`config.mk`:
```
export PLATFORM = asap7
export DESIGN_NAME = stopwatch_bcd_flat
export DESIGN_NICKNAME = d
export VERILOG_FILES = /design/src/rtl/stopwatch_pkg.sv /design/src/rtl/stopwatch_bcd_if.sv /design/src/rtl/bcd2_counter.sv /design/src/rtl/stopwatch_bcd.sv /design/src/flat_wrapper.sv
export SDC_FILE = /design/constraint.sdc
export NUM_CORES = 1
export LEC_CHECK = 0
export BUFFER_PORTS_ARGS = -buffer_cell BUFx2_ASAP7_75t_R
export CORE_MARGIN = 2.5
export CORE_UTILIZATION = 30
export CORNER = BC
export DETAILED_ROUTE_END_ITERATION = 6
export PLACE_DENSITY = 0.5
export REMOVE_ABC_BUFFERS = 1
export SKIP_LAST_GASP = 1
export SLEW_MARGIN = 0
export SYNTH_ARGS = -nofsm -noshare
export SYNTH_HDL_FRONTEND = slang
export SYNTH_SLANG_ARGS = --single-unit
```
`constraint.sdc`:
```
# times in ps, capacitances in fF
create_clock -name clk -period 280 [get_ports clk]
set_input_delay 28 -clock clk [delete_from_list [all_inputs] [get_ports clk]]
set_output_delay 28 -clock clk [all_outputs]
set_load 2 [all_outputs]
```
`src/rtl/stopwatch_pkg.sv`:
```
// Shared constants and the packed-BCD increment used by the stopwatch counters.
package stopwatch_pkg;

  localparam int             BCD_W            = 8;
  localparam logic [BCD_W-1:0] SEC_MAX        = 8'h59;
  localparam logic [BCD_W-1:0] MIN_MAX        = 8'h59;
  localparam int             TICK_DIV_DEFAULT = 25000000;

  // Units 9 rolls into the tens digit; the caller handles the modulus wrap.
  function automatic logic [BCD_W-1:0] bcd_inc(input logic [BCD_W-1:0] q);
    logic [BCD_W-1:0] r;
    if (q[3:0] == 4'd9) begin
      r = {q[7:4] + 4'd1, 4'd0};
    end else begin
      r = {q[7:4], q[3:0] + 4'd1};
    end
    return r;
  endfunction

endpackage

```
`src/rtl/stopwatch_bcd_if.sv`:
```
// Button inputs and packed-BCD time outputs of the stopwatch, as seen by the time printer.
interface stopwatch_bcd_if;
  import stopwatch_pkg::*;

  logic             ss;
  logic             clr;
  logic [BCD_W-1:0] th;
  logic [BCD_W-1:0] tm;
  logic [BCD_W-1:0] ts;
  logic             running;
  logic             tick;

  modport master (
    output ss, clr,
    input  th, tm, ts, running, tick
  );

  modport slave (
    input  ss, clr,
    output th, tm, ts, running, tick
  );

endinterface

```
`src/rtl/bcd2_counter.sv`:
```
// Two-digit packed-BCD counter wrapping at MAX; carry is combinational so a chain settles in one edge.
module bcd2_counter
  import stopwatch_pkg::*;
#(
  parameter logic [BCD_W-1:0] MAX = SEC_MAX
) (
  input  logic             clk,
  input  logic             reset,
  input  logic             clr,
  input  logic             inc,
  output logic [BCD_W-1:0] q,
  output logic             carry
);

  assign carry = inc && (q == MAX);

  always_ff @(posedge clk or negedge reset) begin
    if (!reset) begin
      q <= '0;
    end else if (clr) begin
      q <= '0;
    end else if (inc) begin
      q <= carry ? '0 : bcd_inc(q);
    end
  end

endmodule

```
`src/rtl/stopwatch_bcd.sv`:
```
// Elapsed-time stopwatch: synchronised start/stop and clear, prescaler, and hh:mm:ss BCD chain.
module stopwatch_bcd
  import stopwatch_pkg::*;
#(
  parameter int               TICK_DIV = TICK_DIV_DEFAULT,
  parameter logic [BCD_W-1:0] HOUR_MAX = 8'h99
) (
  input  logic          clk,
  input  logic          reset,
  stopwatch_bcd_if.slave bus
);

  localparam int               PRE_W    = (TICK_DIV > 1) ? $clog2(TICK_DIV) : 1;
  localparam logic [PRE_W-1:0] PRE_LAST = PRE_W'(TICK_DIV - 1);

  logic             ss_p0, ss_p1, ss_p2, ss_rise_p3;
  logic             clr_p0, clr_p1;
  logic             run;
  logic             tick_r;
  logic [PRE_W-1:0] pre;
  logic             clear;
  logic             inc_sec;
  logic             sec_carry, min_carry, hour_carry_unused;
  logic [BCD_W-1:0] th_q, tm_q, ts_q;

  // Clear is judged against the run state before any toggle on the same edge.
  assign clear   = clr_p1 && !run;
  assign inc_sec = run && (pre == PRE_LAST);

  // Synchroniser stages, then registered rising-edge pulse for ss.
  always_ff @(posedge clk or negedge reset) begin
    if (!reset) begin
      ss_p0      <= 1'b0;
      ss_p1      <= 1'b0;
      ss_p2      <= 1'b0;
      ss_rise_p3 <= 1'b0;
      clr_p0     <= 1'b0;
      clr_p1     <= 1'b0;
    end else begin
      ss_p0      <= bus.ss;
      ss_p1      <= ss_p0;
      ss_p2      <= ss_p1;
      ss_rise_p3 <= ss_p1 && !ss_p2;
      clr_p0     <= bus.clr;
      clr_p1     <= clr_p0;
    end
  end

  // Run flag, prescaler and tick; prescaler holds while stopped to keep the fraction.
  always_ff @(posedge clk or negedge reset) begin
    if (!reset) begin
      run    <= 1'b0;
      tick_r <= 1'b0;
      pre    <= '0;
    end else begin
      if (ss_rise_p3) begin
        run <= !run;
      end
      tick_r <= inc_sec;
      if (clear) begin
        pre <= '0;
      end else if (run) begin
        pre <= inc_sec ? '0 : pre + 1'b1;
      end
    end
  end

  bcd2_counter #(.MAX(SEC_MAX)) u_sec (
    .clk   (clk),
    .reset (reset),
    .clr   (clear),
    .inc   (inc_sec),
    .q     (ts_q),
    .carry (sec_carry)
  );

  bcd2_counter #(.MAX(MIN_MAX)) u_min (
    .clk   (clk),
    .reset (reset),
    .clr   (clear),
    .inc   (sec_carry),
    .q     (tm_q),
    .carry (min_carry)
  );

  bcd2_counter #(.MAX(HOUR_MAX)) u_hour (
    .clk   (clk),
    .reset (reset),
    .clr   (clear),
    .inc   (min_carry),
    .q     (th_q),
    .carry (hour_carry_unused)
  );

  assign bus.th      = th_q;
  assign bus.tm      = tm_q;
  assign bus.ts      = ts_q;
  assign bus.running = run;
  assign bus.tick    = tick_r;

endmodule

```
`src/flat_wrapper.sv`:
```
// flat-port wrapper written by rule: the top's interface ports become plain ports
module stopwatch_bcd_flat import stopwatch_pkg::*;
#(
  parameter int               TICK_DIV = TICK_DIV_DEFAULT,
  parameter logic [BCD_W-1:0] HOUR_MAX = 8'h99
)
  (clk, reset, bus_ss, bus_clr, bus_th, bus_tm, bus_ts, bus_running, bus_tick);
  stopwatch_bcd_if bus_i ();
  input  logic clk;
  input  logic reset;
  input wire logic [$bits(bus_i.ss)-1:0] bus_ss;
  input wire logic [$bits(bus_i.clr)-1:0] bus_clr;
  output wire logic [$bits(bus_i.th)-1:0] bus_th;
  output wire logic [$bits(bus_i.tm)-1:0] bus_tm;
  output wire logic [$bits(bus_i.ts)-1:0] bus_ts;
  output wire logic [$bits(bus_i.running)-1:0] bus_running;
  output wire logic [$bits(bus_i.tick)-1:0] bus_tick;
  assign bus_i.ss = bus_ss;
  assign bus_i.clr = bus_clr;
  assign bus_th = bus_i.th;
  assign bus_tm = bus_i.tm;
  assign bus_ts = bus_i.ts;
  assign bus_running = bus_i.running;
  assign bus_tick = bus_i.tick;
  stopwatch_bcd #(.TICK_DIV(TICK_DIV), .HOUR_MAX(HOUR_MAX)) u_core (.clk(clk), .reset(reset), .bus(bus_i));
endmodule
```
`asap7_excerpts/config.mk`:
```
# From asap7/config.mk (excerpt)
# The design's config.mk overrides what is set with ?=.
export DONT_USE_CELLS          = *x1p*_ASAP7* *xp*_ASAP7*
export DONT_USE_CELLS          += SDF* ICG*
export MIN_ROUTING_LAYER       ?= M2
export MIN_CLK_ROUTING_LAYER   ?= M4
export MAX_ROUTING_LAYER       ?= M7
```
`asap7_excerpts/tech.lef`:
```
# From asap7/lef/asap7_tech_1x_201209.lef (excerpt)
LAYER M2
  TYPE ROUTING ;
  DIRECTION HORIZONTAL ;
  WIDTH 0.018 ;
  PITCH 0.045 0.036 ;
END M2
LAYER M3
  TYPE ROUTING ;
  DIRECTION VERTICAL ;
  PITCH 0.036 ;
  WIDTH 0.018 ;
END M3
LAYER M4
  TYPE ROUTING ;
  DIRECTION HORIZONTAL ;
  PITCH 0.048 ;
  WIDTH 0.024 ;
END M4
LAYER M5
  TYPE ROUTING ;
  DIRECTION VERTICAL ;
  PITCH 0.048 ;
  WIDTH 0.024 ;
END M5
LAYER M6
  TYPE ROUTING ;
  DIRECTION HORIZONTAL ;
  PITCH 0.064 ;
  WIDTH 0.032 ;
END M6
LAYER M7
  TYPE ROUTING ;
  DIRECTION VERTICAL ;
  PITCH 0.064 ;
  WIDTH 0.032 ;
  TYPE ROUTING ;
  DIRECTION VERTICAL ;
END M7
# From asap7/lef/asap7sc7p5t_28_R_1x_220121a.lef (excerpt)
SITE asap7sc7p5t
  CLASS CORE ;
  SIZE 0.054 BY 0.270 ;
END asap7sc7p5t
```
`asap7_excerpts/setRC.tcl`:
```
# From asap7/setRC.tcl (excerpt)
# kohm/um and fF/um, for estimates until the routed wires are extracted.
set_layer_rc -layer M2 -resistance 4.62311E-02 -capacitance 1.84542E-01
set_layer_rc -layer M3 -resistance 3.63251E-02 -capacitance 1.53955E-01
set_layer_rc -layer M4 -resistance 2.03083E-02 -capacitance 1.89434E-01
set_layer_rc -layer M5 -resistance 1.93005E-02 -capacitance 1.71593E-01
set_layer_rc -layer M6 -resistance 1.18619E-02 -capacitance 1.76146E-01
set_layer_rc -layer M7 -resistance 1.25311E-02 -capacitance 1.47030E-01
set_wire_rc -signal -resistance 3.23151E-02 -capacitance 1.73323E-01
set_wire_rc -clock -resistance 5.13971E-02 -capacitance 1.44549E-01
```
`asap7_excerpts/cells.lib`:
```
/* An excerpt, not the whole library; the values are those that the flow read. It holds, for a
   selection of cell families, the type with the most total area after synthesis (run 1). Some cells
   of the worst setup path after synthesis (run 1) are included. Some of that path's arcs have their
   delay table, with only the index points near the path's slews and loads. Units and nominal
   conditions, the same in each file, are given once. Other cells, attributes and tables are
   omitted. */
/* asap7/lib/NLDM/asap7sc7p5t_INVBUF_RVT_FF_nldm_220122.lib.gz */
library (asap7sc7p5t_INVBUF_RVT_FF_nldm_211120) {
  delay_model : table_lookup;
  capacitive_load_unit (1,ff);
  leakage_power_unit : "1pW";
  time_unit : "1ps";
  voltage_unit : "1V";
  input_threshold_pct_fall : 50;
  input_threshold_pct_rise : 50;
  nom_temperature : 0;
  nom_voltage : 0.77;
  output_threshold_pct_fall : 50;
  output_threshold_pct_rise : 50;
  slew_lower_threshold_pct_fall : 10;
  slew_lower_threshold_pct_rise : 10;
  slew_upper_threshold_pct_fall : 90;
  slew_upper_threshold_pct_rise : 90;
  operating_conditions (PVT_0P77V_0C) {
    process : 1;
    temperature : 0;
    voltage : 0.77;
  }
  lu_table_template (delay_template_7x7_x1) {
    variable_1 : input_net_transition;
    variable_2 : total_output_net_capacitance;
  }
  cell (BUFx3_ASAP7_75t_R) {
    area : 0.08748;
    pin (Y) {
      direction : output;
      function : "A";
      timing () {
        related_pin : "A";
        timing_sense : positive_unate;
        timing_type : combinational;
        cell_fall (delay_template_7x7_x1) {
          index_1 ("10, 20");
          index_2 ("5.76, 11.52");
          values ( \
            "18.1104, 22.91", \
            "21.196, 26.0084" \
          );
        }
      }
    }
    pin (A) {
      direction : input;
      capacitance : 0.693513;
      rise_capacitance : 0.693366;
      fall_capacitance : 0.693513;
    }
  }
  cell (INVx1_ASAP7_75t_R) {
    area : 0.04374;
    leakage_power () {
      value : 32.6162;
    }
    pin (Y) {
      direction : output;
      function : "!A";
    }
    pin (A) {
      direction : input;
      capacitance : 0.683716;
      rise_capacitance : 0.683678;
      fall_capacitance : 0.683716;
    }
  }
}
/* asap7/lib/NLDM/asap7sc7p5t_OA_RVT_FF_nldm_211120.lib.gz */
library (asap7sc7p5t_OA_RVT_FF_nldm_211120) {
  cell (OAI21x1_ASAP7_75t_R) {
    area : 0.11664;
    leakage_power () {
      value : 91.5746;
    }
    pin (Y) {
      direction : output;
      function : "(!A1 * !A2) + (!B)";
    }
    pin (A1) {
      direction : input;
      capacitance : 1.23921;
      rise_capacitance : 1.23921;
      fall_capacitance : 1.22492;
    }
    pin (A2) {
      direction : input;
      capacitance : 1.07892;
      rise_capacitance : 1.07761;
      fall_capacitance : 1.07892;
    }
    pin (B) {
      direction : input;
      capacitance : 1.37889;
      rise_capacitance : 1.37827;
      fall_capacitance : 1.37889;
    }
  }
}
/* asap7/lib/NLDM/asap7sc7p5t_SIMPLE_RVT_FF_nldm_211120.lib.gz */
library (asap7sc7p5t_SIMPLE_RVT_FF_nldm_250407) {
  lu_table_template (delay_template_7x7) {
    variable_1 : input_net_transition;
    variable_2 : total_output_net_capacitance;
  }
  cell (AND2x2_ASAP7_75t_R) {
    area : 0.08748;
    pin (Y) {
      direction : output;
      function : "(A * B)";
      timing () {
        related_pin : "B";
        timing_sense : positive_unate;
        timing_type : combinational;
        cell_rise (delay_template_7x7) {
          index_1 ("5, 10");
          index_2 ("1.44, 2.88, 5.76");
          values ( \
            "14.5526, 17.064, 21.3821", \
            "16.0074, 18.5079, 22.8394" \
          );
        }
      }
    }
    pin (A) {
      direction : input;
      capacitance : 0.565527;
      rise_capacitance : 0.565527;
      fall_capacitance : 0.554236;
    }
    pin (B) {
      direction : input;
      capacitance : 0.577011;
      rise_capacitance : 0.576139;
      fall_capacitance : 0.577011;
    }
  }
  cell (OR4x1_ASAP7_75t_R) {
    area : 0.10206;
    cell_leakage_power : 68.2901;
    leakage_power () {
      value : 68.2901;
    }
    pin (Y) {
      direction : output;
      function : "(A) + (B) + (C) + (D)";
    }
    pin (A) {
      direction : input;
      capacitance : 0.65693;
      rise_capacitance : 0.65693;
      fall_capacitance : 0.65538;
    }
    pin (B) {
      direction : input;
      capacitance : 0.613645;
      rise_capacitance : 0.602144;
      fall_capacitance : 0.613645;
    }
    pin (C) {
      direction : input;
      capacitance : 0.612334;
      rise_capacitance : 0.599666;
      fall_capacitance : 0.612334;
    }
    pin (D) {
      direction : input;
      capacitance : 0.630443;
      rise_capacitance : 0.61667;
      fall_capacitance : 0.630443;
    }
  }
  cell (OR5x1_ASAP7_75t_R) {
    area : 0.11664;
    pin (Y) {
      direction : output;
      function : "(A) + (B) + (C) + (D) + (E)";
      timing () {
        related_pin : "E";
        timing_sense : positive_unate;
        timing_type : combinational;
        cell_fall (delay_template_7x7) {
          index_1 ("5, 10, 20");
          index_2 ("0.72, 1.44");
          values ( \
            "31.5083, 34.6834", \
            "32.3439, 35.5111", \
            "33.7983, 36.968" \
          );
        }
      }
    }
    pin (A) {
      direction : input;
      capacitance : 0.56734;
      rise_capacitance : 0.56734;
      fall_capacitance : 0.565436;
    }
    pin (B) {
      direction : input;
      capacitance : 0.522478;
      rise_capacitance : 0.511084;
      fall_capacitance : 0.522478;
    }
    pin (C) {
      direction : input;
      capacitance : 0.520474;
      rise_capacitance : 0.508527;
      fall_capacitance : 0.520474;
    }
    pin (D) {
      direction : input;
      capacitance : 0.52088;
      rise_capacitance : 0.508005;
      fall_capacitance : 0.52088;
    }
    pin (E) {
      direction : input;
      capacitance : 0.561649;
      rise_capacitance : 0.547954;
      fall_capacitance : 0.561649;
    }
  }
  cell (XOR2x2_ASAP7_75t_R) {
    area : 0.16038;
    pin (Y) {
      direction : output;
      function : "(A * !B) + (!A * B)";
      timing () {
        related_pin : "B";
        timing_sense : non_unate;
        timing_type : combinational;
        cell_rise (delay_template_7x7) {
          index_1 ("5, 10, 20");
          index_2 ("1.44, 2.88");
          values ( \
            "23.7563, 26.3745", \
            "25.3921, 28.0178", \
            "28.3523, 30.9757" \
          );
        }
      }
    }
    pin (A) {
      direction : input;
      capacitance : 0.995826;
      rise_capacitance : 0.918719;
      fall_capacitance : 0.995826;
    }
    pin (B) {
      direction : input;
      capacitance : 1.08174;
      rise_capacitance : 1.08174;
      fall_capacitance : 1.0752;
    }
  }
}
/* asap7/lib/NLDM/asap7sc7p5t_SEQ_RVT_FF_nldm_220123.lib */
library (asap7sc7p5t_SEQ_RVT_FF_nldm_220123) {
  lu_table_template (delay_template_7x7) {
    variable_1 : input_net_transition;
    variable_2 : total_output_net_capacitance;
  }
  cell (DFFASRHQNx1_ASAP7_75t_R) {
    area : 0.37908;
    leakage_power () {
      value : 190.671;
    }
    pin (QN) {
      direction : output;
      function : "IQN";
      timing () {
        related_pin : "CLK";
        timing_sense : non_unate;
        timing_type : rising_edge;
        cell_fall (delay_template_7x7) {
          index_1 ("5, 10");
          index_2 ("1.44, 2.88, 5.76, 11.52");
          values ( \
            "40.4407, 46.7566, 56.3899, 71.9257", \
            "41.9779, 48.2945, 57.9249, 73.4601" \
          );
        }
      }
    }
    pin (CLK) {
      direction : input;
      capacitance : 0.503152;
      rise_capacitance : 0.503152;
      fall_capacitance : 0.502958;
    }
    pin (D) {
      direction : input;
      capacitance : 0.623429;
      rise_capacitance : 0.623429;
      fall_capacitance : 0.620511;
    }
    pin (RESETN) {
      direction : input;
      capacitance : 0.802909;
      rise_capacitance : 0.802909;
      fall_capacitance : 0.800303;
    }
    pin (SETN) {
      direction : input;
      capacitance : 1.16446;
      rise_capacitance : 1.16211;
      fall_capacitance : 1.16446;
    }
    ff (IQN,IQNN) {
      clear : "!SETN";
      clocked_on : "CLK";
      next_state : "!D";
      preset : "!RESETN";
    }
  }
}
```
Yosys cells after proc, flatten, opt, wreduce, memory -nomap -nowiden
Cells that the tools add are included.

Bits in registers: 57. Word-level logic and storage cells: 62.

Mux-type cells: 15. Add/subtract/negate cells: 7. Reduce and logical (&&, ||, !) cells: 18. Eq/ne operators: 7.

Operators with widths (count): $mux 8 (12); $mux 25 (3); $add 25x1->25 const B (1); $eq 25x25->1 const B (1); $add 4x1->4 const B (6); $eq 8x7->1 const B (2); $eq 4x4->1 const B (3); $reduce_bool 3->1 (3); $eq 8x8->1 const B (1); $reduce_bool 2->1 (4); $logic_and 1x1->1 (6); $reduce_and 2->1 (3); $logic_not 1->1 (2).

Depth between registers and ports, before layout
Gate-level depths: netlist (run 1).

Depth after elaboration: 8. Depth in mapped cells: 9. Depth with buffers taken out: 6.

By module
A second synthesis (run 1) with hierarchy kept.

Cell total of the unflattened synthesis: 331. Area, all modules: 46.729 µm².

By module, submodules not included: stopwatch_bcd (area an instance 24.888 µm², times used 1, cells each 171); bcd2_counter (u_core.u_sec) (area an instance 7.509 µm², times used 1, cells each 54); bcd2_counter (u_core.u_min) (area an instance 7.173 µm², times used 1, cells each 52); bcd2_counter (u_core.u_hour) (area an instance 7.159 µm², times used 1, cells each 54).

Least setup slack after synthesis (run 1)
No wires, ideal clock.

Path type: reg2reg. From: register u_core.pre[4]. To: register u_core.pre[24]. Path slack: 23.5 ps. Period minus slack after synthesis: 256.5 ps. Path buffers: 2. Data required time: 265.4 ps. Arrival time: 241.9 ps. Stages on the path, launching flop included: 9. Path through: DFFASRHQNx1 OR4x1 OR5x1 BUFx3 OR3x1 BUFx3 OR4x1 XOR2x2 AND2x2.

Word-level cells in the longest chain between the ends: 5. Elaborated cells on any way between the ends: 6. Classes of those cells: 1 x add/sub; 1 x eq/ne; 3 x mux; 1 x reduce/logical.

RTL lines: from (decl) (line stopwatch_bcd.sv:20) `logic [PRE_W-1:0] pre;`; from (signal assigned) (line stopwatch_bcd.sv:63) `pre <= inc_sec ? '0 : pre + 1'b1;`; parallel branches: the longest is 2 deep, another holds $add 25x1->25; $mux 25 * (line stopwatch_bcd.sv:63); $mux 25 * (line stopwatch_bcd.sv:62) `end else if (run) begin`; $mux 25 * (line stopwatch_bcd.sv:60) `if (clear) begin`.

Every way passes the cells marked *. The select of a mux whose other input is x is not followed. A chain may end at the register's enable or synchronous reset.

Worst setup path in the final report (run 1)
From: register u_core.pre[2]. To: register u_core.pre[14].

The elaborated chain is that of the path after synthesis.

Cells and area after synthesis (run 1), for the excerpt's cell types
Instances and area: DFFASRHQNx1 (count 57, area 21.608 µm²); OR4x1 (count 25, area 2.552 µm²); OAI21x1 (count 21, area 2.449 µm²); INVx1 (count 47, area 2.056 µm²); AND2x2 (count 17, area 1.487 µm²); OR5x1 (count 10, area 1.166 µm²); XOR2x2 (count 5, area 0.802 µm²); BUFx3 (count 4, area 0.350 µm²); other types (20) (count 135, area 13.151 µm²); total (count 321, area 45.621 µm²).

Slew, load and delay along the worst setup path after synthesis (run 1)
No wires, ideal clock.

Path type: reg2reg. Launch clock arrival: 0.0 ps.

Arcs: DFFASRHQNx1 (pins CLK to QN, edge in and out rise to fall, input slew 0.0 ps, load capacitance 3.54 fF, arc delay 47.4 ps, output arrival 47.4 ps); OR4x1 (pins C to Y, edge in and out fall to fall, input slew 30.0 ps, load capacitance 1.78 fF, arc delay 33.2 ps, output arrival 80.6 ps); OR5x1 (pins E to Y, edge in and out fall to fall, input slew 15.6 ps, load capacitance 0.69 fF, arc delay 33.0 ps, output arrival 113.7 ps); BUFx3 (pins A to Y, edge in and out fall to fall, input slew 11.5 ps, load capacitance 5.93 fF, arc delay 18.7 ps, output arrival 132.4 ps); OR3x1 (pins A to Y, edge in and out fall to fall, input slew 13.1 ps, load capacitance 1.32 fF, arc delay 22.2 ps, output arrival 154.6 ps); BUFx3 (pins A to Y, edge in and out fall to fall, input slew 11.6 ps, load capacitance 8.14 fF, arc delay 20.6 ps, output arrival 175.2 ps); OR4x1 (pins D to Y, edge in and out fall to fall, input slew 16.6 ps, load capacitance 1.08 fF, arc delay 28.7 ps, output arrival 203.9 ps); XOR2x2 (pins B to Y, edge in and out fall to rise, input slew 11.9 ps, load capacitance 0.58 fF, arc delay 24.4 ps, output arrival 228.3 ps); AND2x2 (pins B to Y, edge in and out rise to rise, input slew 6.6 ps, load capacitance 0.62 fF, arc delay 13.6 ps, output arrival 241.9 ps).

Arrival time: 241.9 ps. Data required time: 265.4 ps. Path slack: 23.5 ps.

==> qor.yml, run 1 <==
logic_synthesis:
  synth_warnings: 1
  synthCells: 321
  synth_cell_types: 28
  ys_ff_latch: 57
  syn_avg_cell_area_um2: 0.142
  syn-cell-area_um2: 45.6
  synth_ff_type: "DFFASRHQNx1"
  seq_area_frac_synth_pct: 47.4
  async_flop_share_pct: 100
global_routing:
  grt_pass1_vias: 2933
  grt_use_m3_pct: 7.35
  grtUsagem4_pct: 1.23
  grt_use_m2_pct: 8.74
  grt-ovfl-total: 0
  grt_pass1_wl_mm: 1.50
  track_usage_pct: 3.89
  grt-busiest-layer: "M2"
  grt_max_degree: 58
detailed_routing:
  vias: 3271
  wl_um: 955
  ant_nets: 0
  drtIter0Drc: 78
  avgRoutedWirePerCell_um: 1.88
  first_pass_iters: 2
  drc_errors: 0
  vias_per_cell: 6.43
timing:
  slew_viol_final: 0
  finalCritPeriodShare_pct: 93.9
  finalSetupTns_ps: 0
  fmax_mhz: 3800
  worst_pin_slew_ps: 196
  setup_viol: 0
  min_period_ps: 263
  finClkSkew_ps: 3.06
  relSlewSlack_pct: 38.9
  rsz0062_at_grt: "false"
  hold_viol_final: 0
die:
  die_w_um: 17.3
  die_area_um2: 300
  initial_utilization_pct: 31.3
  fp.dieH_um: 17.3
  io_pins: 30
  row_count: 44
  core_um2: 146
setup_path:
  end_kind: "register"
  crit_type: "reg2reg"
  worst_ep_arrival_time_ps: 296
  required_ps: 313
  critical_path.endpoint: "u_core.pre[14]"
  start_kind: "register"
  r2r_setup_slack_ps: 17
  reg2reg_depth: 7
  rr_startpoint: "u_core.pre[2]"
  cp_max_fo: 7
  r2r_end: "u_core.pre[14]"
  startpoint: "u_core.pre[2]"
pwr:
  p_leak_nw: 25.7
  clkPwrFrac_pct: 40.9
  p_int_w: 0.000407
  netSwitchingPower_w: 0.000235
  p_comb_share_pct: 25.1
  ir_worst_vdd_v: 0.00300
  p_sw_share_pct: 36.6
  p_per_area_nw_per_um2: 11800
  seqPwrFrac_pct: 34.0
cells_and_area:
  num-nets-final: 420
  fin_util_pct: 37.4
  drive_gt1_share_pct: 26.6
  area_growth_pct: 19.4
  diodes: 0
clock_network:
  cts.reportedPaths.clkPinSlew_ps: 15
  cts-root-buf: "BUFx4"
  cts_htree_levels: 3
  cts_resized: 0
  cts.sinks: 57
  cts_buffers: 9
  cts_tree: "done"
  clk_path_buf_depth: 2
  cts_hold_buf: 4
  cts_setup_buffers: 0
  insertion_delay_ps: 47
place:
  hpwlAfterDp_um: 685
  place.gp.congestion: 0.549
  port_buffers: 29
run:
  cap_viol_max_count: 0
run_status:
  status: "finished, final reports clean"
hold_path:
  hold_path.class: "in2reg"
[power groups by stage]
stage          Combinational (W)  Sequential [W]  Clock [W]
2_1_floorplan           0.000106        0.000237          0
3_3_place_gp            0.000160        0.000223          0
3_5_place_dp            0.000161        0.000224          0
4_1_cts                 0.000162        0.000219   0.000268
5_1_grt                 0.000170        0.000220   0.000278
6_report                0.000161        0.000218   0.000262
[cells by family after synthesis]
kind of cell	Yosys count	synth area share, %
flip-flops	57	47.4
AND/OR/NAND/NOR	132	27.0
XOR/XNOR	13	4.57
other	1	0.0959
buffers and inverters	63	7.48
AO/OA/AOI/OAI	55	13.5
[worst max-delay path, cell delays in order (launching register included)]
cell and delay (ps):
DFFASRHQNx1 52, OR4x1 34, OR5x1 38, OR3x1 36, BUFx3 24, OR3x1 25
XOR2x2 26, AND2x2 14
[metal layers]
metal | vias up | wire, um | share of wire, %
M4 | 36 | 70 | 7.3
M2 | 1854 | 392 | 41
M7 | - | 0 | 0
M1 | 1241 | - | -
M5 | 0 | 34 | 3.6
M3 | 140 | 458 | 48
M6 | 0 | 0 | 0
[layout by cell type, fill, tap and decap left out, drive strengths merged, types with 11 or more instances in the layout]
cell type  instances
BUF               56
AO21              16
OR3               27
DFFASRHQN         57
OAI21             21
OR4               25
INV               51
OR5               11
TIEHI             57
AND2              17
AND3              21
[Yosys cell counts, types with 3 or more instances]
| master | n | area [um2] |
|---|---|---|
| DFFASRHQNx1 | 57 | 21.6 |
| INVx1 | 47 | 2.06 |
| OR3x1 | 27 | 2.36 |
| OR4x1 | 25 | 2.55 |
| OAI21x1 | 21 | 2.45 |
| AND3x1 | 19 | 1.66 |
| AND2x2 | 17 | 1.49 |
| AO21x1 | 16 | 1.40 |
| NAND2x1 | 10 | 0.875 |
| OR5x1 | 10 | 1.17 |
| BUFx2 | 9 | 0.656 |
| OR2x2 | 9 | 0.787 |
| NOR2x1 | 8 | 0.700 |
| XNOR2x2 | 8 | 1.28 |
| OA21x2 | 7 | 0.714 |
| XOR2x2 | 5 | 0.802 |
| AND4x1 | 4 | 0.408 |
| BUFx3 | 4 | 0.350 |
| AO32x1 | 3 | 0.350 |
| AOI211x1 | 3 | 0.525 |
[layout make-up]
| class | instances | area [um2] |
|---|---|---|
| Timing Repair Buffer | 43 | 3.32 |
| Sequential cell | 57 | 21.6 |
| Fill cell | 741 | 91.2 |
| Inverter | 48 | 2.11 |
| Clock inverter | 3 | 0.262 |
| Tie cell | 57 | 2.49 |
| Tap cell | 88 | 2.57 |
| Clock buffer | 13 | 1.53 |
| Multi-Input combinational cell | 200 | 20.6 |
[flip-flops by register name, indices dropped and copies added (netlist names)]
name	flops
u_core.ss_p2	1
u_core.clr_p1	1
u_core.clr_p0	1
u_core.u_min.q	8
u_core.ss_rise_p3	1
u_core.ss_p0	1
u_core.bus.tick	1
u_core.u_sec.q	8
u_core.ss_p1	1
u_core.bus.running	1
u_core.u_hour.q	8
u_core.pre	25
[through the flow]
step | cell area, um2 | setup WS [ps] | cells | hold WS [ps] | power, W
floorplan | 46.8 | 2.24 | 362 | 11.1 | 0.000343
global placement | 52.3 | 23.8 | 488 | 29.2 | 0.000384
detailed placement | 52.3 | 21.2 | 488 | 29.2 | 0.000385
CTS | 54.4 | 18.7 | 508 | 0.175 | 0.000649
global route | 54.5 | 11.2 | 509 | 0.306 | 0.000668
finish | 54.5 | 17.0 | 509 | 3.64 | 0.000641
[worst min-delay path by stage]
stage                  from                 end  slack, ps  cells past startpoint
floorplan             reset  u_core.bus.running         11                      0
finish              bus_clr       u_core.clr_p0          4                      3
global route        bus_clr       u_core.clr_p0        0.3                      3
CTS                  bus_ss        u_core.ss_p0        0.2                      3
global placement     bus_ss        u_core.ss_p0         29                      1
detailed placement   bus_ss        u_core.ss_p0         29                      1
No activity file was read; power rests on OpenSTA's default activity.
==> run 2: changes to the inputs <==
--- a/config.mk
+++ b/config.mk
@@ -5,7 +5,9 @@
 export SDC_FILE = /design/constraint.sdc
 export NUM_CORES = 1
 export LEC_CHECK = 0
+export ABC_AREA = 1
 export BUFFER_PORTS_ARGS = -buffer_cell BUFx2_ASAP7_75t_R
+export CAP_MARGIN = 0
 export CORE_MARGIN = 2.5
 export CORE_UTILIZATION = 30
 export CORNER = BC
==> run 2 against run 1 <==
Routed wire length up 7.4%. Via count up 4.4%. Sequential power about the same. Critical endpoint is now u_core.u_hour.q[4]. Sequential share of layout area down 5.1 points. Worst hold slack better by 0.065 ps. Critical path depth up 2. Largest power group unchanged. Area after synthesis up 16%. Core utilization down 0.95 points. Maximum frequency up 17%. Die area up 11%. Power up 6.2%.
==> qor.yml, run 2 <==
timing:
  final.setup.worst_slack_ps: 55.6  # was 17.0 ps
  relSlewSlack_pct: 33.1  # was 38.9%
  finalCritPeriodShare_pct: 80.1  # was 93.9%
  slew_viol_final: 0  # unchanged
  hold_ws_ps: 3.71  # was 3.64 ps
  hold_viol_final: 0  # unchanged
  worst_pin_slew_ps: 214  # was 196 ps
  min_period_ps: 224  # was 263 ps
  finalSetupTns_ps: 0  # unchanged
  finClkSkew_ps: 2.66  # was 3.06 ps
  setup_viol: 0  # unchanged
  fmax_mhz: 4460  # was 3800 MHz
  rsz0062_at_grt: "false"  # unchanged
logic_synthesis:
  synth_top_area_share_pct: 40.8  # was 47.4%
  synth_area_leader_cell: "DFFASRHQNx1"  # unchanged
  synth.top_cells.by_count: "DFFASRHQNx1, INVx1, NOR2x1, NAND2x1"  # was DFFASRHQNx1, INVx1, OR3x1, OR4x1, OAI21x1
  synthCells: 372  # was 321
  seq_area_frac_synth_pct: 40.8  # was 47.4%
  syn-cell-area_um2: 53.0  # was 45.6 um2
  synth_cell_types: 33  # was 28
  syn_avg_cell_area_um2: 0.142  # about the same
  ys_ff_latch: 57  # unchanged
  synth_warnings: 1  # unchanged
  ys_top_cells_by_area: "DFFASRHQNx1, NOR2x1, NAND2x1, OAI21x1, NAND2x2"  # was DFFASRHQNx1, OR4x1, OAI21x1, OR3x1, INVx1
  yosysMostFrequentCell: "DFFASRHQNx1"  # unchanged
  synth_ff_type: "DFFASRHQNx1"  # unchanged
  async_flop_share_pct: 100  # unchanged
cells_and_area:
  drive_gt1_share_pct: 27.8  # was 26.6%
  diodes: 0  # unchanged
  num-nets-final: 475  # was 420
  layout_common_cells: "DFFASRHQNx1, TIEHIx1, INVx1"  # unchanged
  top_register: "u_core.pre"  # unchanged
  largest_reg_flops: 25  # unchanged
  area_growth_pct: 18.0  # was 19.4%
  final_area_um2: 62.5  # was 54.5 um2
  fin_util_pct: 36.4  # was 37.4%
detailed_routing:
  m3WireLength_um: 508  # was 458 um
  wl_m4_um: 60  # was 70 um
  first_pass_iters: 3  # was 2
  drc_errors: 0  # unchanged
  vias: 3416  # was 3,271
  wl_mm: 1.03  # was 955 um
  route.layer.m2.wl_um: 432  # was 392 um
  drtIter0Drc: 42  # was 78
  ant_nets: 0  # unchanged
  avgRoutedWirePerCell_um: 1.80  # was 1.88 um
  vias_per_cell: 5.98  # was 6.43
setup_path:
  max_stage_delay_ps: 58  # was 52 ps
  end_kind: "register"  # unchanged
  worst_ep_arrival_time_ps: 257  # was 296 ps
  start_kind: "register"  # unchanged
  required_ps: 313  # about the same
  reg2reg_depth: 9  # was 7
  critical_path.endpoint: "u_core.u_hour.q[4]"  # was u_core.pre[14]
  cp_max_fo: 5  # was 7
  crit_top_cell: "NAND2x2"  # was OR3x1
  crit_slowest_cell: "DFFASRHQNx1"  # unchanged
  path_cells: "NAND2x1, NOR2x2, NAND2x2, NOR2x2, NAND3x2, OAI21x1, NAND2x2, NAND2x2, NAND2x2"  # was OR4x1, OR5x1, OR3x1, BUFx3, OR3x1, XOR2x2, AND2x2
  crit_type: "reg2reg"  # unchanged
  r2r_setup_slack_ps: 56  # was 17 ps
  startpoint: "u_core.pre[10]"  # was u_core.pre[2]
  rr_startpoint: "u_core.pre[10]"  # was u_core.pre[2]
  r2r_end: "u_core.u_hour.q[4]"  # was u_core.pre[14]
die:
  die_area_um2: 334  # was 300 um2
  io_pins: 30  # unchanged
  die_w_um: 18.3  # was 17.3 um
  core_um2: 171  # was 146 um2
  initial_utilization_pct: 30.9  # was 31.3%
  row_count: 48  # was 44
  fp.dieH_um: 18.3  # was 17.3 um
place:
  place.gp.congestion: 0.550  # was 0.549
  hpwlAfterDp_um: 781  # was 685 um
  port_buffers: 29  # unchanged
  placed_cell_area_um2: 60.3  # was 52.3 um2
  dp_slack_ps: 58.7  # was 21.2 ps
hold_path:
  hold_path.class: "in2reg"  # unchanged
  hold_start: "bus_ss"  # was bus_clr
  min_path_cells: 3  # unchanged
clock_network:
  cts_setup_buffers: 0  # unchanged
  clk_path_buf_depth: 2  # unchanged
  cts-root-buf: "BUFx4"  # unchanged
  cts_htree_levels: 3  # unchanged
  cts_buffers: 9  # unchanged
  cts_tree: "done"  # unchanged
  insertion_delay_ps: 46  # was 47 ps
  cts.reportedPaths.clkPinSlew_ps: 15  # about the same
  cts.sinks: 57  # unchanged
pwr:
  ir_worst_vdd_v: 0.00371  # was 0.00300 V
  netSwitchingPower_w: 0.000261  # was 0.000235 W
  seqPwrFrac_pct: 32.4  # was 34.0%
  p_comb_share_pct: 26.7  # was 25.1%
  p_per_area_nw_per_um2: 10900  # was 11,800 nW/um2
  p_sw_share_pct: 38.3  # was 36.6%
  clkPwrFrac_pct: 40.9  # about the same
  p_leak_nw: 29.8  # was 25.7 nW
  p_int_w: 0.000421  # was 0.000407 W
run:
  cap_viol_max_count: 0  # unchanged
run_status:
  status: "finished, final reports clean"  # unchanged
global_routing:
  track_usage_pct: 3.88  # was 3.89%
  grt-ovfl-total: 0  # unchanged
  grt_max_degree: 58  # unchanged
  grt_pass1_wl_mm: 1.68  # was 1.50 mm
  grt_pass1_vias: 3190  # was 2,933
[run 2: logic make-up (layout without fill, tap and decap cells)]
group,after synthesis,after routing,synth area share (%)
xor+xnor,14,14,4.24
other cells,1,57,0.0826
simple gates,172,172,35.3
buf+inv,62,109,5.75
compound gates,66,66,13.8
flops,57,57,40.8
[run 2: worst min path at each step]
| stage | endpoint |
|---|---|
| 2_1_floorplan | u_core.bus.running |
| 3_3_place_gp | u_core.ss_p0 |
| 3_5_place_dp | u_core.clr_p0 |
| 4_1_cts | u_core.clr_p0 |
| 5_1_grt | u_core.clr_p0 |
| 6_report | u_core.ss_p0 |
[run 2: what timing repair did]
action                                 CTS  global route
gates resized for setup                  0             0
endpoints found under the hold margin    2             0
hold buffers                             4             0
[run 2: metrics by stage]
stage,instances,total power (W)
floorplan,424,0.000369
global placement,552,0.000409
detailed placement,552,0.000409
CTS,571,0.000691
global route,571,0.000711
finish,571,0.000681
[run 2: cell type report]
type,count,area [um2]
inverter,58,2.73
clock buffer,14,1.85
tap,96,2.80
sequential,57,21.6
timing repair buffer,36,2.67
tie,57,2.49
multi-input combinational,252,28.3
clock inverter,1,0.0729
fill,851,109
[run 2: power groups by stage]
stage                     Sequential, W  Combinational (W)  Clock, W
after floorplan                0.000233           0.000136         0
after global placement         0.000225           0.000184         0
after detailed placement       0.000225           0.000184         0
after CTS                      0.000221           0.000185  0.000285
after global routing           0.000221           0.000194  0.000295
final                          0.000221           0.000182  0.000279
[run 2: worst max-delay path, delay by kind of cell, from the launching register on]
| family | cells | cell delay (ps) |
|---|---|---|
| AND/OR/NAND/NOR | 8 | 125 |
| AO/OA/AOI/OAI | 1 | 24 |
| flip-flops | 1 | 58 |
[run 2: metal layers]
layer  GRT usage [%]  part of all wire [%]
M4              1.23                   5.8
M3              7.49                    50
M5              1.31                   2.4
M6                 0                     0
M2              8.84                    42
M7                 0                     0
==> run 3: changes to the inputs <==
--- a/config.mk
+++ b/config.mk
@@ -12,7 +12,7 @@
 export CORE_UTILIZATION = 30
 export CORNER = BC
 export DETAILED_ROUTE_END_ITERATION = 6
-export PLACE_DENSITY = 0.5
+export PLACE_DENSITY = 0.51
 export REMOVE_ABC_BUFFERS = 1
 export SKIP_LAST_GASP = 1
 export SLEW_MARGIN = 0
==> constraint.sdc (replaced) <==
# times in ps, capacitances in fF
create_clock -name clk -period 200 [get_ports clk]
set_input_delay 20 -clock clk [delete_from_list [all_inputs] [get_ports clk]]
set_output_delay 20 -clock clk [all_outputs]
set_load 2 [all_outputs]
==> run 3 against run 2 <==
Final cell count grew 9.3%. Clock power grew 18%. Clock skew shrank 0.054 ps. Core utilization grew 2.9 points. Non-clock buffer count grew 54. Global-route usage grew 0.23 points. Largest power group unchanged. Sequential cell count is the same. Highest routed layer unchanged. Power grew 39%. Largest cell class unchanged. Sequential power grew 38%. The flow now finishes with violations (setup timing).
==> qor.yml, run 3 (synthesis gave the netlist of run 2 again) <==
run_status:
  status: "finished with violations"  # was finished, final reports clean
  failed_checks: "setup timing"
global_routing:
  grt_pass1_vias: 3497  # was 3,190
  grt_max_degree: 47  # was 58
  grt_pass1_wl_mm: 1.77  # was 1.68 mm
  track_usage_pct: 4.11  # was 3.88%
  grt-ovfl-total: 0  # unchanged
pwr:
  p_total_w: 0.000950  # was 0.000681 W
  p_per_area_nw_per_um2: 14100  # was 10,900 nW/um2
  p_sw_share_pct: 38.9  # was 38.3%
  p_comb_share_pct: 33.4  # was 26.7%
  clkPwrFrac_pct: 34.5  # was 40.9%
  netSwitchingPower_w: 0.000369  # was 0.000261 W
  seqPwrFrac_pct: 32.1  # was 32.4%
  ir_worst_vdd_v: 0.00523  # was 0.00371 V
  p_leak_nw: 36.9  # was 29.8 nW
  p_int_w: 0.000581  # was 0.000421 W
timing:
  finalCritPeriodShare_pct: 102  # was 80.1%
  hold_ws_ps: 7.65  # was 3.71 ps
  finClkSkew_ps: 2.61  # was 2.66 ps
  setup_viol: 7  # was 0
  relSlewSlack_pct: 70.4  # was 33.1%
  hold_viol_final: 0  # unchanged
  final.setup.worst_slack_ps: -3.32  # was 55.6 ps
  finalSetupTns_ps: -12.3  # was 0 ps
  rsz0062_at_grt: "true"  # was false
  min_period_ps: 203  # was 224 ps
  fmax_mhz: 4920  # was 4460 MHz
  worst_pin_slew_ps: 94.9  # was 214 ps
  slew_viol_final: 0  # unchanged
place:
  port_buffers: 29  # unchanged
  place.gp.congestion: 0.555  # was 0.550
  dp_slack_ps: 0.111  # was 58.7 ps
  dp.cells: 599  # was 552
  hpwlAfterDp_um: 870  # was 781 um
clock_network:
  cts.reportedPaths.clkPinSlew_ps: 14  # was 15 ps
  cts_buffers: 9  # unchanged
  clk_path_buf_depth: 2  # unchanged
  cts_tree: "done"  # unchanged
  cts.sinks: 57  # unchanged
  cts-root-buf: "BUFx4"  # unchanged
  insertion_delay_ps: 46  # about the same
  cts_htree_levels: 3  # unchanged
die:
  row_count: 48  # unchanged
  io_pins: 30  # unchanged
  initial_utilization_pct: 30.9  # unchanged
  fp.dieH_um: 18.3  # unchanged
  die_area_um2: 334  # unchanged
  die_w_um: 18.3  # unchanged
  core_um2: 171  # unchanged
cells_and_area:
  diodes: 0  # unchanged
  largest_reg_flops: 25  # unchanged
  top_register: "u_core.pre"  # unchanged
  layout_common_cells: "DFFASRHQNx1, TIEHIx1, INVx1"  # unchanged
  drive_gt1_share_pct: 35.6  # was 27.8%
  area_growth_pct: 27.3  # was 18.0%
  num-nets-final: 530  # was 475
  final-instance-count-excl-fill: 624  # was 571
setup_path:
  crit_type: "reg2reg"  # unchanged
  required_ps: 233  # was 313 ps
  cp_max_fo: 5  # unchanged
  end_kind: "register"  # unchanged
  start_kind: "register"  # unchanged
  worst_ep_arrival_time_ps: 237  # was 257 ps
hold_path:
  hold_path.class: "in2async"  # was in2reg
detailed_routing:
  wl_mm: 1.11  # was 1.03 mm
  ant_nets: 0  # unchanged
  avgRoutedWirePerCell_um: 1.77  # was 1.80 um
  drtIter0Drc: 32  # was 42
  drc_errors: 0  # unchanged
  vias: 3607  # was 3,416
  vias_per_cell: 5.78  # was 5.98
  first_pass_iters: 3  # unchanged
run:
  cap_viol_max_count: 0  # unchanged
-- run 3: cell types whose count changed in the layout (fill, tap and decap cells not counted), sizes merged --
cell	previous run	this run
BUF	50	103
-- run 3: routing by layer --
| metal | global-route usage [%] | up-vias | wire, um |
|---|---|---|---|
| M1 | - | 1440 | - |
| M2 | 9.12 | 2039 | 482 |
| M3 | 8.24 | 99 | 547 |
| M4 | 1.34 | 29 | 48 |
| M5 | 1.25 | 0 | 27 |
| M6 | 0 | 0 | 0 |
| M7 | 0 | - | 0 |
-- run 3: power groups by stage --
stage / clock network, W / logic [W] / registers [W]
after floorplan: 0 / 0.000190 / 0.000326
after CTS: 0.000340 / 0.000315 / 0.000305
after detailed placement: 0 / 0.000303 / 0.000311
final: 0.000328 / 0.000317 / 0.000305
after global placement: 0 / 0.000302 / 0.000311
after global routing: 0.000355 / 0.000334 / 0.000306
-- run 3: cell type report --
cell class | instances | area, um2
clock buffer | 13 | 1.52
timing repair buffer | 90 | 7.73
timing repair inverter | 1 | 0.0583
tie | 57 | 2.49
multi-input combinational | 252 | 28.5
sequential | 57 | 21.6
fill | 882 | 104
inverter | 58 | 2.74
tap | 96 | 2.80
-- run 3: timing repair --
action | in CTS | in global routing
hold endpoints to repair | 13 | 9
setup buffers | 1 | 1
cloned | 0 | 1
resized for setup | 2 | 7
endpoints found under the setup margin | 10 | 33
hold buffers | 8 | 1
pin swaps | 1 | 21
-- run 3: metrics by stage --
stage	cell area (um2)	utilization, %
after global routing	67.4	39.3
final	67.4	39.3
after global placement	64.6	37.7
after CTS	66.8	39.0
after detailed placement	64.6	37.7
after floorplan	55.1	-
-- run 3: worst max-delay path, cell delays in order (launching register included) --
cell	delay, ps
DFFASRHQNx1	54
INVx5	11
NAND2x2	12
NOR2x2	13
NAND2x2	12
NOR2x2	13
NAND2x2	19
NOR2x2	14
NAND2x2	16
NOR2x1	14
NOR2x2	8
-- run 3: final timing paths --
check / startpoint / to / slack [ps] / depth (start not counted)
hold / removal: reset / u_core.pre[10] / 8 / 4
hold reg to reg: u_core.clr_p0 / u_core.clr_p1 / 31 / 1
setup / recovery: u_core.bus.running / u_core.u_hour.q[0] / -3 / 10
setup reg to reg: u_core.bus.running / u_core.u_hour.q[0] / -3 / 10
max in group asynchronous: reset / u_core.u_sec.q[0] / 159 / 4
min in group clk: bus_ss / u_core.ss_p0 / 8 / 4
